$ cat src/rtl/regfile_pkg.sv
// Shared definitions for the multiport register file.
// Contents: FSM state enum, default geometry, write-port priority helper.
// Optional feature macro used by the slice: REGFILE_BYPASS_EN.
package regfile_pkg;

  localparam int unsigned DEF_DATA_W = 32;
  localparam int unsigned DEF_DEPTH  = 32;
  localparam int unsigned MAX_READ   = 4;
  localparam int unsigned MAX_WRITE  = 2;
  localparam int unsigned WPORT_W    = 1;

  typedef enum logic {
    INIT = 1'b0,
    RUN  = 1'b1
  } state_t;

  typedef struct packed {
    logic               hit;
    logic [WPORT_W-1:0] idx;
  } win_t;

  // Picks the winning write port from a per-port address-match mask:
  // the highest-numbered matching port wins.
  function automatic win_t win_port(input logic [MAX_WRITE-1:0] hit);
    win_t r;
    r.hit = |hit;
    r.idx = '0;
    for (int unsigned w = 0; w < MAX_WRITE; w++) begin
      if (hit[w]) r.idx = WPORT_W'(w);
    end
    return r;
  endfunction

endpackage

$ cat src/rtl/regfile_read_port.sv
// One combinational read port of regfile_multiport.
// Ports:
//   running - high once the clear sweep has completed (gates data to zero otherwise)
//   addr    - read address; address 0 always reads zero
//   stored  - array contents at addr
//   wr_en/wr_addr/wr_data - write-port view, present only with REGFILE_BYPASS_EN
//   data    - read data
// Macro REGFILE_BYPASS_EN: forward same-cycle write data to the read.
module regfile_read_port
  import regfile_pkg::*;
#(
  parameter int unsigned DATA_W    = DEF_DATA_W,
`ifdef REGFILE_BYPASS_EN
  parameter int unsigned NUM_WRITE = 1,
`endif
  parameter int unsigned ADDR_W    = 5
) (
  input  logic                        running,
  input  logic [ADDR_W-1:0]           addr,
  input  logic [DATA_W-1:0]           stored,
`ifdef REGFILE_BYPASS_EN
  input  logic [NUM_WRITE-1:0]        wr_en,
  input  logic [NUM_WRITE*ADDR_W-1:0] wr_addr,
  input  logic [NUM_WRITE*DATA_W-1:0] wr_data,
`endif
  output logic [DATA_W-1:0]           data
);

  logic [DATA_W-1:0] fwd;

`ifdef REGFILE_BYPASS_EN
  logic [MAX_WRITE-1:0] hit;
  win_t                 win;

  always_comb begin
    hit = '0;
    for (int unsigned w = 0; w < NUM_WRITE; w++) begin
      hit[w] = wr_en[w] && (wr_addr[w*ADDR_W +: ADDR_W] == addr);
    end
    win = win_port(hit);
    fwd = stored;
    for (int unsigned w = 0; w < NUM_WRITE; w++) begin
      if (win.hit && (win.idx == WPORT_W'(w))) fwd = wr_data[w*DATA_W +: DATA_W];
    end
  end
`else
  assign fwd = stored;
`endif

  assign data = (!running || (addr == '0)) ? '0 : fwd;

endmodule

$ cat src/rtl/regfile_multiport.sv
// Parametrised register file: NUM_READ combinational read ports, NUM_WRITE
// synchronous write ports, register 0 hardwired to zero. After reset a sweep
// clears the array one entry per clock, so storage needs no per-entry reset.
// Ports:
//   clk, rstN  - clock (rising edge), asynchronous active-low reset
//   readReg    - NUM_READ packed read addresses, readData - packed read data
//   regWrite   - per-port write enables, writeReg/writeData - packed write ports
//   ready      - high once the clear sweep has completed
// Macro REGFILE_BYPASS_EN: write-to-read forwarding in RUN.
module regfile_multiport
  import regfile_pkg::*;
#(
  parameter int unsigned DATA_W    = DEF_DATA_W,
  parameter int unsigned DEPTH     = DEF_DEPTH,
  parameter int unsigned ADDR_W    = $clog2(DEPTH),
  parameter int unsigned NUM_READ  = 2,
  parameter int unsigned NUM_WRITE = 1
) (
  input  logic                        clk,
  input  logic                        rstN,
  input  logic [NUM_READ*ADDR_W-1:0]  readReg,
  output logic [NUM_READ*DATA_W-1:0]  readData,
  input  logic [NUM_WRITE-1:0]        regWrite,
  input  logic [NUM_WRITE*ADDR_W-1:0] writeReg,
  input  logic [NUM_WRITE*DATA_W-1:0] writeData,
  output logic                        ready
);

  if ((DEPTH < 2) || ((DEPTH & (DEPTH - 1)) != 0)) begin : g_bad_depth
    $error("regfile_multiport: DEPTH must be a power of two and at least 2");
  end
  if (ADDR_W != $clog2(DEPTH)) begin : g_bad_addr_w
    $error("regfile_multiport: ADDR_W must equal clog2(DEPTH)");
  end
  if ((NUM_READ < 1) || (NUM_READ > MAX_READ)) begin : g_bad_num_read
    $error("regfile_multiport: NUM_READ must be 1..4");
  end
  if ((NUM_WRITE < 1) || (NUM_WRITE > MAX_WRITE)) begin : g_bad_num_write
    $error("regfile_multiport: NUM_WRITE must be 1..2");
  end

  state_t            state;
  state_t            state_nxt;
  logic [ADDR_W-1:0] clearIdx;
  logic [DATA_W-1:0] mem [DEPTH];

  // ready mirrors the registered state, so it rises on the edge that
  // retires the final sweep write.
  always_ff @(posedge clk or negedge rstN) begin
    if (!rstN) begin
      state    <= INIT;
      clearIdx <= '0;
      ready    <= 1'b0;
    end else begin
      state <= state_nxt;
      ready <= (state_nxt == RUN);
      if (state == INIT) clearIdx <= clearIdx + ADDR_W'(1);
    end
  end

  always_comb begin
    state_nxt = state;
    case (state)
      INIT:    if (clearIdx == ADDR_W'(DEPTH - 1)) state_nxt = RUN;
      RUN:     state_nxt = RUN;
      default: state_nxt = INIT;
    endcase
  end

  // No reset on the array. Later loop iterations override earlier ones,
  // giving the highest-numbered port priority on a collision.
  always_ff @(posedge clk) begin
    if (state == INIT) begin
      mem[clearIdx] <= '0;
    end else begin
      for (int unsigned w = 0; w < NUM_WRITE; w++) begin
        if (regWrite[w] && (writeReg[w*ADDR_W +: ADDR_W] != '0)) begin
          mem[writeReg[w*ADDR_W +: ADDR_W]] <= writeData[w*DATA_W +: DATA_W];
        end
      end
    end
  end

  for (genvar i = 0; i < NUM_READ; i++) begin : g_rd
    regfile_read_port #(
      .DATA_W    (DATA_W),
`ifdef REGFILE_BYPASS_EN
      .NUM_WRITE (NUM_WRITE),
`endif
      .ADDR_W    (ADDR_W)
    ) u_rd (
      .running (ready),
      .addr    (readReg[i*ADDR_W +: ADDR_W]),
      .stored  (mem[readReg[i*ADDR_W +: ADDR_W]]),
`ifdef REGFILE_BYPASS_EN
      .wr_en   (regWrite),
      .wr_addr (writeReg),
      .wr_data (writeData),
`endif
      .data    (readData[i*DATA_W +: DATA_W])
    );
  end

endmodule

$ cat config.mk
export PLATFORM = ihp-sg13g2
export DESIGN_NAME = regfile_multiport
export DESIGN_NICKNAME = d
export VERILOG_FILES = /design/src/rtl/regfile_pkg.sv /design/src/rtl/regfile_read_port.sv /design/src/rtl/regfile_multiport.sv
export SDC_FILE = /design/constraint.sdc
export NUM_CORES = 1
export LEC_CHECK = 0
export ABC_AREA = 0
export ABC_CLOCK_PERIOD_IN_PS = 1310
export BUFFER_PORTS_ARGS = -buffer_cell sg13g2_buf_4
export CAP_MARGIN = 30
export CORE_MARGIN = 24
export CORE_UTILIZATION = 55
export CTS_CLUSTER_SIZE = 4
export DETAILED_ROUTE_END_ITERATION = 8
export HOLD_SLACK_MARGIN = 0.1
export PLACE_DENSITY = 0.85
export SLEW_MARGIN = 20
export SYNTH_ARGS = -nofsm -noshare
export SYNTH_HDL_FRONTEND = slang
export SYNTH_SLANG_ARGS = --single-unit
$ cat constraint.sdc
create_clock -name clk -period 1.31 [get_ports clk]
set_input_delay 0.0655 -clock clk [delete_from_list [all_inputs] [get_ports clk]]
set_output_delay 0.0655 -clock clk [all_outputs]
set_load 0.02 [all_outputs]
==> impl_metrics.ini, run 1 <==
[status]
run_status = complete, but fails checks
violations_in_the_final_reports = fanout limit, setup timing

[sta]
clock_skew_ps = 15.9
drv_fanout = 1
tightest_slew_ps = 554
timing.final.crit_share_pct = 151
final_hold_viol_count = 0
setup_tns_ps = -463510
final.setup.worst_slack_ps = -673
drv_slew = 0
final-setup-viol-count = 1088
worst_slew_margin_rel_pct = 77.9
fmaxAchievable_mhz = 504
timing.final.crit_period_ps = 1980
final.hold.worst_slack_ps = 216
unrepaired_setup_endpoints_after_global_routing = yes

[yosys]
mean_instance_size_in_the_synthesized_netlist_um2 = 25.6
synth-seq-cells = 1030
post-synth-top-area-fraction_pct = 49.1
ys_seq_area_share_pct = 49.1
synthMostInstantiatedCell = mux2_1
ys.warnings.count = 1
netlist-cell-type-count = 35
ys.flop_type = dfrbpq_1
synthesis.instances = 4016
syn_area_mm2 = 0.103
synthTopCellsByArea = dfrbpq_1 49%, mux2_1 21%, mux4_1 14%
synth_top_area_cell = dfrbpq_1
synth_common_cells = 1211 x mux2_1, 1030 x dfrbpq_1, 389 x mux4_1

[grt]
grt_start_max_net_pins = 17
global_route_total_usage_across_every_layer_pct = 21.3
initial_antenna_violation_count = 0
vias_in_the_first_global_route = 51000
global_route.overflow_total = 0
grt_first_pass_wirelength_um = 529000

[final_layout]
layout-area-overhead-vs-synth_pct = 43.8
regArea_mm2 = 0.0507
multi_input_comb_area_mm2 = 0.0464
finish.utilization_pct = 80.1
layout.cells.non_filler = 6316
final_layout_size_suffix_gt1_share_pct = 27.0
fill_cells = 4579
finalNetCount = 6358
num_antenna_cells = 0

[worst_setup_path]
timing.rr.end = mem[7][5]$_DFFE_PP_
critPathMaxStageDelay_ps = 220
crit_family = buffers and inverters
setup.worst_path.end_class = flip-flop
critical_path.n_buffers_inverters = 9
crit_fanout = 6
worstPathRequired_ps = 1590
rrSetupSlack_ps = -670
crit_arrival_ps = 2270
reg2reg_depth = 14
regToRegStartpoint = state$_DFF_PN0_
critPathSlowestCell = mux2_1
crit_path_frequent_cell = buf_2
crit_path_cell_trace = buf_8, nand2_2, buf_2, buf_2, a21oi_2, buf_2, buf_1, a221oi_1, buf_2, nand2_2, buf_16, buf_16, buf_1, mux2_1
timing_worst_setup_path_type = reg2reg
critPathLaunchType = flip-flop

[floorplan]
fp.dieH_um = 480
taps = 0
dieArea_mm2 = 0.231
core-area_mm2 = 0.185
fp-row-count = 113
pin_count = 115
floorplan.initialDensity_pct = 55.7
die-width_um = 480

[placed_design]
hpwl_um = 200000
dp.cells = 5711
place.gp.congestion = 0.517
buffer_ports.inserted = 114

[clocking]
clock-root-buffer = buf_16
clockBufferDepth = 4
clock-sinks = 1030
clk_latency_ps = 430
tritoncts = built
cts_made_buffers = 339
clkSlewWorstSetupHoldPaths_ps = 20
clock_tree.htree_level_count = 6

[run]
cap_viol_max_count = 0

[drt]
detail_route.iter0.violations = 9635
metal4WireLength_um = 105000
drt-wirelength-per-cell_um = 69.5
drc = 0
first_pass_iters = 5
detail-route-antenna-nets = 0
total_metal3_wirelength_after_detailed_routing_um = 155000
routed_wl_um = 439000
dr_total_vias = 57100
drt-metal2-wl_um = 174000
post_drt_via_cell_ratio = 9.04

[power_and_ir_drop]
power.ir.vdd_worst_mv = 8.86
static-leakage-power_nw = 4290
powerDensity_mw_per_mm2 = 737
design_power_total_mw = 109

[worst_hold_path]
holdCritPathClass = in2async
layer usage:
layer | global-route usage (%) | share of wire (%) | vias to the layer above
Metal1 | - | - | 20200
Metal2 | 50.2 | 40 | 27700
Metal3 | 28.5 | 35 | 8569
Metal4 | 9.19 | 24 | 588
Metal5 | 0.254 | 1.1 | -
cell type report:
cell class,instances,share of cell area [%]
clock buffers,348,10.6
clock inverters,1,0.00491
inverters,8,0.0380
multi-input cells,2450,31.4
flip-flops and latches,1030,34.3
tie cells,1024,5.03
repair buffers,1455,18.6
where the power goes:
part | switching (mW) | total, mW | internal (mW)
logic | 4.43 | 9.01 | 4.58
clock network | 16.3 | 54.6 | 38.3
registers | 0.993 | 45.3 | 44.3
total | 21.8 | 109 | 87.1
cell families (layout without fill, tap and decap cells):
family / Yosys count / in the layout / share of synthesized area (%)
compound gates: 495 / 495 / 5.50
xor+xnor: 5 / 5 / 0.0706
buf+inv: 535 / 1812 / 6.51
flops: 1030 / 1030 / 49.1
mux: 1600 / 1600 / 35.8
other cells: 1 / 1024 / 0.00706
simple gates: 350 / 350 / 3.07
metrics by stage:
step | setup WS, ps | area (um2)
finish | -673 | 148000
global route | -666 | 148000
CTS | -471 | 145000
detailed placement | -488 | 124000
global placement | -351 | 124000
floorplan | -23.0 | 110000
state kept, by name, indices dropped and copies added (netlist names):
register  flops
state         1
mem        1024
clearIdx      5
cells in the final DEF (no fill, tap or decap), types with 8 or more instances in the layout:
master,n
a21oi_1,68
mux4_1,389
buf_2,246
dfrbpq_1,871
a21oi_2,48
a21o_1,36
a22oi_1,109
mux2_1,1204
nand3_1,17
and2_1,39
nand2_1,56
tiehi,1024
buf_4,145
nand4_1,11
buf_8,404
a221oi_1,151
nor3_2,9
nor2_1,8
dfrbpq_2,159
nor2b_2,69
and2_2,8
nand2_2,21
dlygate4sd3_1,33
o21ai_1,80
nand2b_1,23
nor2b_1,51
buf_1,404
buf_16,571
repair_timing:
action	in CTS	in global routing
setup endpoints to repair	1088	1091
gates resized for setup	469	303
hold buffers	33	0
pin swaps	114	93
setup buffers	136	120
endpoints found under the hold margin	947	0
worst max path at each step:
stage	endpoint	cells after the start	startpoint
3_5_place_dp	readData[14]	10	readReg[0]
2_1_floorplan	mem[1][26]$_DFFE_PP_	9	state$_DFF_PN0_
6_report	mem[7][5]$_DFFE_PP_	14	state$_DFF_PN0_
5_1_grt	mem[16][3]$_DFFE_PP_	14	state$_DFF_PN0_
4_1_cts	readData[30]	8	mem[4][30]$_DFFE_PP_
3_3_place_gp	mem[29][16]$_DFFE_PP_	8	state$_DFF_PN0_
(Power assumes the default switching activity.)
==> inputs of run 2 (changes only) <==
--- a/config.mk
+++ b/config.mk
@@ -6,7 +6,7 @@
 export NUM_CORES = 1
 export LEC_CHECK = 0
 export ABC_AREA = 0
-export ABC_CLOCK_PERIOD_IN_PS = 1310
+export ABC_CLOCK_PERIOD_IN_PS = 2040
 export BUFFER_PORTS_ARGS = -buffer_cell sg13g2_buf_4
 export CAP_MARGIN = 30
 export CORE_MARGIN = 24
@@ -14,7 +14,7 @@
 export CTS_CLUSTER_SIZE = 4
 export DETAILED_ROUTE_END_ITERATION = 8
 export HOLD_SLACK_MARGIN = 0.1
-export PLACE_DENSITY = 0.85
+export PLACE_DENSITY = 0.82
 export SLEW_MARGIN = 20
 export SYNTH_ARGS = -nofsm -noshare
 export SYNTH_HDL_FRONTEND = slang
==> constraint.sdc (replaced) <==
create_clock -name clk -period 2.04 [get_ports clk]
set_input_delay 0.102 -clock clk [delete_from_list [all_inputs] [get_ports clk]]
set_output_delay 0.102 -clock clk [all_outputs]
set_load 0.02 [all_outputs]
==> impl_metrics.ini, run 2 (synthesis results as in run 1) <==
[final_layout]
fill_cells = 7060
layout-area-overhead-vs-synth_pct = 25.2
layout.cells.non_filler = 5769
num_antenna_cells = 0
final_layout_size_suffix_gt1_share_pct = 13.7
final_common_cell = mux2_1
layout_common_cells = 1211 x mux2_1, 1029 x dfrbpq_1, 1024 x tiehi
top_register = mem
biggestRegsByFlops = mem x1024, clearIdx x5, state x1
regArea_mm2 = 0.0505
finalNetCount = 5814
largest_register_ff_count = 1024
multi_input_comb_area_mm2 = 0.0457

[grt]
initial_antenna_violation_count = 0
grt_start_max_net_pins = 17
grt_first_pass_wirelength_um = 374000
vias_in_the_first_global_route = 41600
global_route.overflow_total = 0
global_route_total_usage_across_every_layer_pct = 14.5

[drt]
post_drt_via_cell_ratio = 7.22
detail_route.iter0.violations = 3514
dr_total_vias = 41700
routed_wl_um = 265000
first_pass_iters = 5
drt-metal2-wl_um = 129000
metal4WireLength_um = 20500
drt-wirelength-per-cell_um = 46.0
drc = 0
total_metal3_wirelength_after_detailed_routing_um = 116000
detail-route-antenna-nets = 0

[floorplan]
core-area_mm2 = 0.185
taps = 0
floorplan.initialDensity_pct = 55.7
fp-row-count = 113
fp.dieH_um = 480
die-width_um = 480
pin_count = 115
dieArea_mm2 = 0.231

[worst_setup_path]
setup.worst_path.end_class = output pin
critPathSlowestCell = and2_1
worstPathRequired_ps = 1940
critPathMaxStageDelay_ps = 340
timing_worst_setup_path_type = in2out
crit_fanout = 8
critical_path.n_buffers_inverters = 4
critPathLaunchType = input pin
timing.rr.end = mem[1][18]$_DFFE_PP_
crit_path_cell_trace = buf_4, nor2_1, and2_1, buf_1, a21o_1, a221oi_1, a221oi_1, buf_1, buf_4
rrSetupSlack_ps = 90
regToRegStartpoint = state$_DFF_PN0_
crit_arrival_ps = 1890
endpoint = readData[11]
reg2reg_depth = 6
crit_path_start = readReg[2]
crit_family = buffers and inverters
worstSetupPathDepth = 9

[sta]
timing.final.crit_share_pct = 97.9
setup_tns_ps = 0
worst_slew_margin_rel_pct = 79.0
drv_fanout = 1
final-setup-viol-count = 0
drv_slew = 0
fmaxAchievable_mhz = 501
final_hold_viol_count = 0
unrepaired_setup_endpoints_after_global_routing = yes
final.setup.worst_slack_ps = 43.7
tightest_slew_ps = 527
timing.final.crit_period_ps = 2000
clock_skew_ps = 14.1

[power_and_ir_drop]
power.ir.vdd_worst_mv = 32.9
static-leakage-power_nw = 4700
powerDensity_mw_per_mm2 = 514

[run]
cap_viol_max_count = 0

[placed_design]
hpwl_um = 188000
dp.cells = 5382
placement.setup.worst_slack_ps = -10.1
place.gp.congestion = 0.517
buffer_ports.inserted = 114

[clocking]
cts_made_buffers = 339
clock-sinks = 1030
clock-root-buffer = buf_16
tritoncts = built
clk_latency_ps = 430
clockBufferDepth = 4
clkSlewWorstSetupHoldPaths_ps = 20
clock_tree.htree_level_count = 6

[status]
run_status = complete, but fails checks
violations_in_the_final_reports = fanout limit

[worst_hold_path]
holdCritPathClass = in2reg
-- run 2: changes by cell type in the layout (fill, tap and decap cells not counted), sizes merged --
cell	change
buf	-546
dlygate4sd3	-1
-- run 2: what timing repair did --
item | in CTS | in global routing
resized for setup | 11 | 11
hold buffers | 32 | 0
pin swaps | 1 | 4
cloned | 0 | 0
hold endpoints to repair | 136 | 0
setup buffers | 1 | 8
setup endpoints to repair | 41 | 40
-- run 2: worst min-delay path by stage --
| stage | start | to | slack, ps | depth (start not counted) |
|---|---|---|---|---|
| after floorplan | rstN | clearIdx[0]$_DFFE_PN0N_ | 200 | 0 |
| after global placement | mem[0][4]$_DFFE_PP_ | mem[0][4]$_DFFE_PP_ | 280 | 1 |
| after detailed placement | mem[0][19]$_DFFE_PP_ | mem[0][19]$_DFFE_PP_ | 280 | 1 |
| after CTS | writeReg[0] | mem[11][27]$_DFFE_PP_ | 170 | 5 |
| after global routing | rstN | clearIdx[1]$_DFFE_PN0N_ | 190 | 2 |
| final | writeData[12] | mem[9][12]$_DFFE_PP_ | 250 | 4 |
-- run 2: stage by stage --
stage                     instance area, um2  hold slack, ps  total power, mW  util, %
final                                 129000             252             66.2     69.8
after global routing                  129000             187             67.2     69.8
after CTS                             129000             169             65.9     69.7
after detailed placement              112000             279             32.7     60.9
after global placement                112000             277             32.6     60.9
after floorplan                       110000             199             31.6        -
-- run 2: layer usage --
layer   GRT usage [%]  share of wire (%)
Metal4           1.59                7.7
Metal2           34.7                 49
Metal3           22.9                 44
Metal5              0               0.13
-- run 2: power by group --
group          total, mW  internal [mW]  switching [mW]
Combinational       3.95           2.05            1.89
Clock               33.4           24.5            8.86
Sequential          28.9           28.4           0.428
Total               66.2           55.0            11.2
-- run 2: tightest hold or removal path, stage by stage --
cell and delay, ps:
buf_4 60, and2_1 150, buf_1 180, mux2_1 140
-- run 2: final cells by class --
cell class | count | share of cell area (%)
clock inverters | 1 | 0.00563
tie cells | 1024 | 5.77
flip-flops and latches | 1030 | 39.2
repair buffers | 911 | 7.37
clock buffers | 345 | 12.2
inverters | 8 | 0.0352
multi-input cells | 2450 | 35.5
==> inputs of run 3 (changes only) <==
--- a/config.mk
+++ b/config.mk
@@ -5,7 +5,7 @@
 export SDC_FILE = /design/constraint.sdc
 export NUM_CORES = 1
 export LEC_CHECK = 0
-export ABC_AREA = 0
+export ABC_AREA = 1
 export ABC_CLOCK_PERIOD_IN_PS = 2040
 export BUFFER_PORTS_ARGS = -buffer_cell sg13g2_buf_4
 export CAP_MARGIN = 30
@@ -14,7 +14,7 @@
 export CTS_CLUSTER_SIZE = 4
 export DETAILED_ROUTE_END_ITERATION = 8
 export HOLD_SLACK_MARGIN = 0.1
-export PLACE_DENSITY = 0.82
+export PLACE_DENSITY = 0.81
 export SLEW_MARGIN = 20
 export SYNTH_ARGS = -nofsm -noshare
 export SYNTH_HDL_FRONTEND = slang
==> impl_metrics.ini, run 3 <==
[final_layout]
largest_register_ff_count = 1024
biggestRegsByFlops = mem x1024, clearIdx x5, state x1
final_layout_size_suffix_gt1_share_pct = 15.7
layout_common_cells = 1963 x nand2_1, 1615 x nand3_1, 1030 x dfrbpq_1
num_antenna_cells = 0
finalNetCount = 11100
finish.utilization_pct = 66.2
top_register = mem
layout-area-overhead-vs-synth_pct = 18.8
final_common_cell = nand2_1
fill_cells = 10700

[grt]
grt_start_max_net_pins = 17
global_route_total_usage_across_every_layer_pct = 17.5
metal3_global_route_usage_pct = 26.8
initial_antenna_violation_count = 1
global_route.peak_usage_layer = Metal2
global_route.overflow_total = 0
grt_use_metal2_pct = 39.9
metal4_usage_pct = 4.55
vias_in_the_first_global_route = 68200
grt_first_pass_wirelength_um = 558000

[sta]
drv_fanout = 1
fmaxAchievable_mhz = 507
worst_slew_margin_rel_pct = 70.5
final_hold_viol_count = 0
final-setup-viol-count = 0
tightest_slew_ps = 740
unrepaired_setup_endpoints_after_global_routing = no
timing.final.crit_period_ps = 1970
timing.final.crit_share_pct = 96.7
drv_slew = 0
clock_skew_ps = 9.80

[power_and_ir_drop]
static-leakage-power_nw = 5910
power_frac_comb_pct = 7.8
power.switching_mw = 13.2
swShare_pct = 19.4
power.ir.vdd_worst_mv = 23.0
internal-power_mw = 54.7
pwr-share-seq_pct = 42.5
clock_power_share_pct = 49.7
powerDensity_mw_per_mm2 = 453
design_power_total_mw = 67.9

[clocking]
clkSlewWorstSetupHoldPaths_ps = 20
clock-root-buffer = buf_16
clock_tree.htree_level_count = 6
clk_latency_ps = 430
cts_made_buffers = 339
clock-sinks = 1030
clockBufferDepth = 4
tritoncts = built

[drt]
first_pass_iters = 5
routed_wl_um = 389000
detail-route-antenna-nets = 0
post_drt_via_cell_ratio = 6.76
detail_route.iter0.violations = 8679
drc = 0
drt-wirelength-per-cell_um = 35.3
dr_total_vias = 74700

[worst_setup_path]
crit_path_cell_trace = buf_4, nor2_1, buf_2, buf_2, and3_1, nor3_1, nand2_1, nand2_1, nor2b_2, buf_1, buf_4
critPathLaunchType = input pin
worstPathRequired_ps = 1940
critPathSlowestCell = buf_2
crit_arrival_ps = 1870
crit_fanout = 8
timing_worst_setup_path_type = in2out
setup.worst_path.end_class = output pin
critPathMaxStageDelay_ps = 260

[floorplan]
dieArea_mm2 = 0.277
core-area_mm2 = 0.226
die-width_um = 527
fp-row-count = 125
pin_count = 115
taps = 0
floorplan.initialDensity_pct = 55.7
fp.dieH_um = 527

[run]
cap_viol_max_count = 0

[yosys]
post-synth-top-area-fraction_pct = 40.0
synth_top_area_cell = dfrbpq_1
ys.flop_type = dfrbpq_1
synthTopCellsByArea = dfrbpq_1 40%, nand3_1 12%, nand2_1 11%
synthMostInstantiatedCell = nand2_1
ys_seq_area_share_pct = 40.0
mean_instance_size_in_the_synthesized_netlist_um2 = 14.1
synth_common_cells = 1963 x nand2_1, 1615 x nand3_1, 1030 x dfrbpq_1
ys.warnings.count = 1
netlist-cell-type-count = 30
synthesis.instances = 8947
synth-seq-cells = 1030
syn_area_mm2 = 0.126

[placed_design]
buffer_ports.inserted = 114
hpwl_um = 290000
place.gp.congestion = 0.574

[status]
run_status = complete, but fails checks
violations_in_the_final_reports = fanout limit

[worst_hold_path]
holdCritPathClass = in2reg
[run 3: cell count changes after synthesis, sizes merged, moves of 39 or more]
cell and change:
nor2 +155, a21oi +755, mux4 -389, a21o -39
nand2b +43, mux2 -1166, inv +476, nand2 +2626
a22oi -102, buf +412, a221oi -151, o21ai +738
and2 -46, nand3 +1598
[run 3: layout make-up]
cell class / count / area [um2] / share of cell area [%]
multi-input combinational: 6493 / 57100 / 38.1
clock inverter: 1 / 7.26 / 0.00485
sequential: 1030 / 50500 / 33.7
inverter: 484 / 2650 / 1.77
timing repair buffer: 1661 / 16400 / 11.0
clock buffer: 345 / 15600 / 10.5
tie: 1024 / 7430 / 4.96
[run 3: metrics by stage]
step	hold slack [ps]	cells	instance area [um2]	setup WS, ps	TNS (ps)
after floorplan	199	9970	133000	621	0
after global placement	276	10600	133000	91.5	0
after detailed placement	279	10600	133000	-66.4	-105
after CTS	124	11000	149000	-20.5	-20.5
after global routing	140	11000	150000	2.54	0
final	229	11000	150000	68.3	0
[run 3: routing by layer]
layer   vias to the layer above  routed length [um]
Metal1                    33400                   -
Metal2                    33900              159000
Metal3                     6948              164000
Metal4                      419               61600
Metal5                        -                4300
[run 3: logic make-up after synthesis]
family                 count (synthesis)  share of synthesized area, %
XOR/XNOR                               4                        0.0461
multiplexers                          45                         0.648
AND/OR/NAND/NOR                     4748                          32.3
buffers and inverters               1423                          14.7
flip-flops                          1030                          40.0
AO/OA/AOI/OAI                       1696                          12.2
other                                  1                       0.00576
[run 3: final timing paths]
kind                       depth (start not counted)                  start  slack, ps                      end
setup / recovery                                  11             readReg[2]         70              readData[6]
hold / removal                                     5          writeData[30]        230    mem[22][30]$_DFFE_PP_
setup reg to reg                                   9        state$_DFF_PN0_         90    mem[29][15]$_DFFE_PP_
hold reg to reg                                    2  mem[10][31]$_DFFE_PP_        280    mem[10][31]$_DFFE_PP_
max in group asynchronous                          2                   rstN       1770  clearIdx[4]$_DFFE_PN0N_
min in group asynchronous                          2                   rstN        250  clearIdx[3]$_DFFE_PN0N_
[run 3: power by group through the flow]
stage,registers (mW),logic (mW),clock network [mW]
after detailed placement,29.0,4.91,0
final,28.9,5.28,33.7
after floorplan,28.9,3.35,0
after CTS,28.9,5.03,33.4
after global placement,29.0,4.77,0
after global routing,28.9,5.63,34.4
[run 3: worst max-delay path: cells and delay by family]
kind / cells / cell delay (ps)
and+or+nand+nor: 6 / 800
buffers and inverters: 5 / 960
[run 3: what timing repair did]
action	4_1_cts	5_1_grt
endpoints found under the setup margin	54	104
pin swaps	0	1
hold buffers	30	0
gates resized for setup	16	18
setup buffers	0	13
hold endpoints to repair	133	0
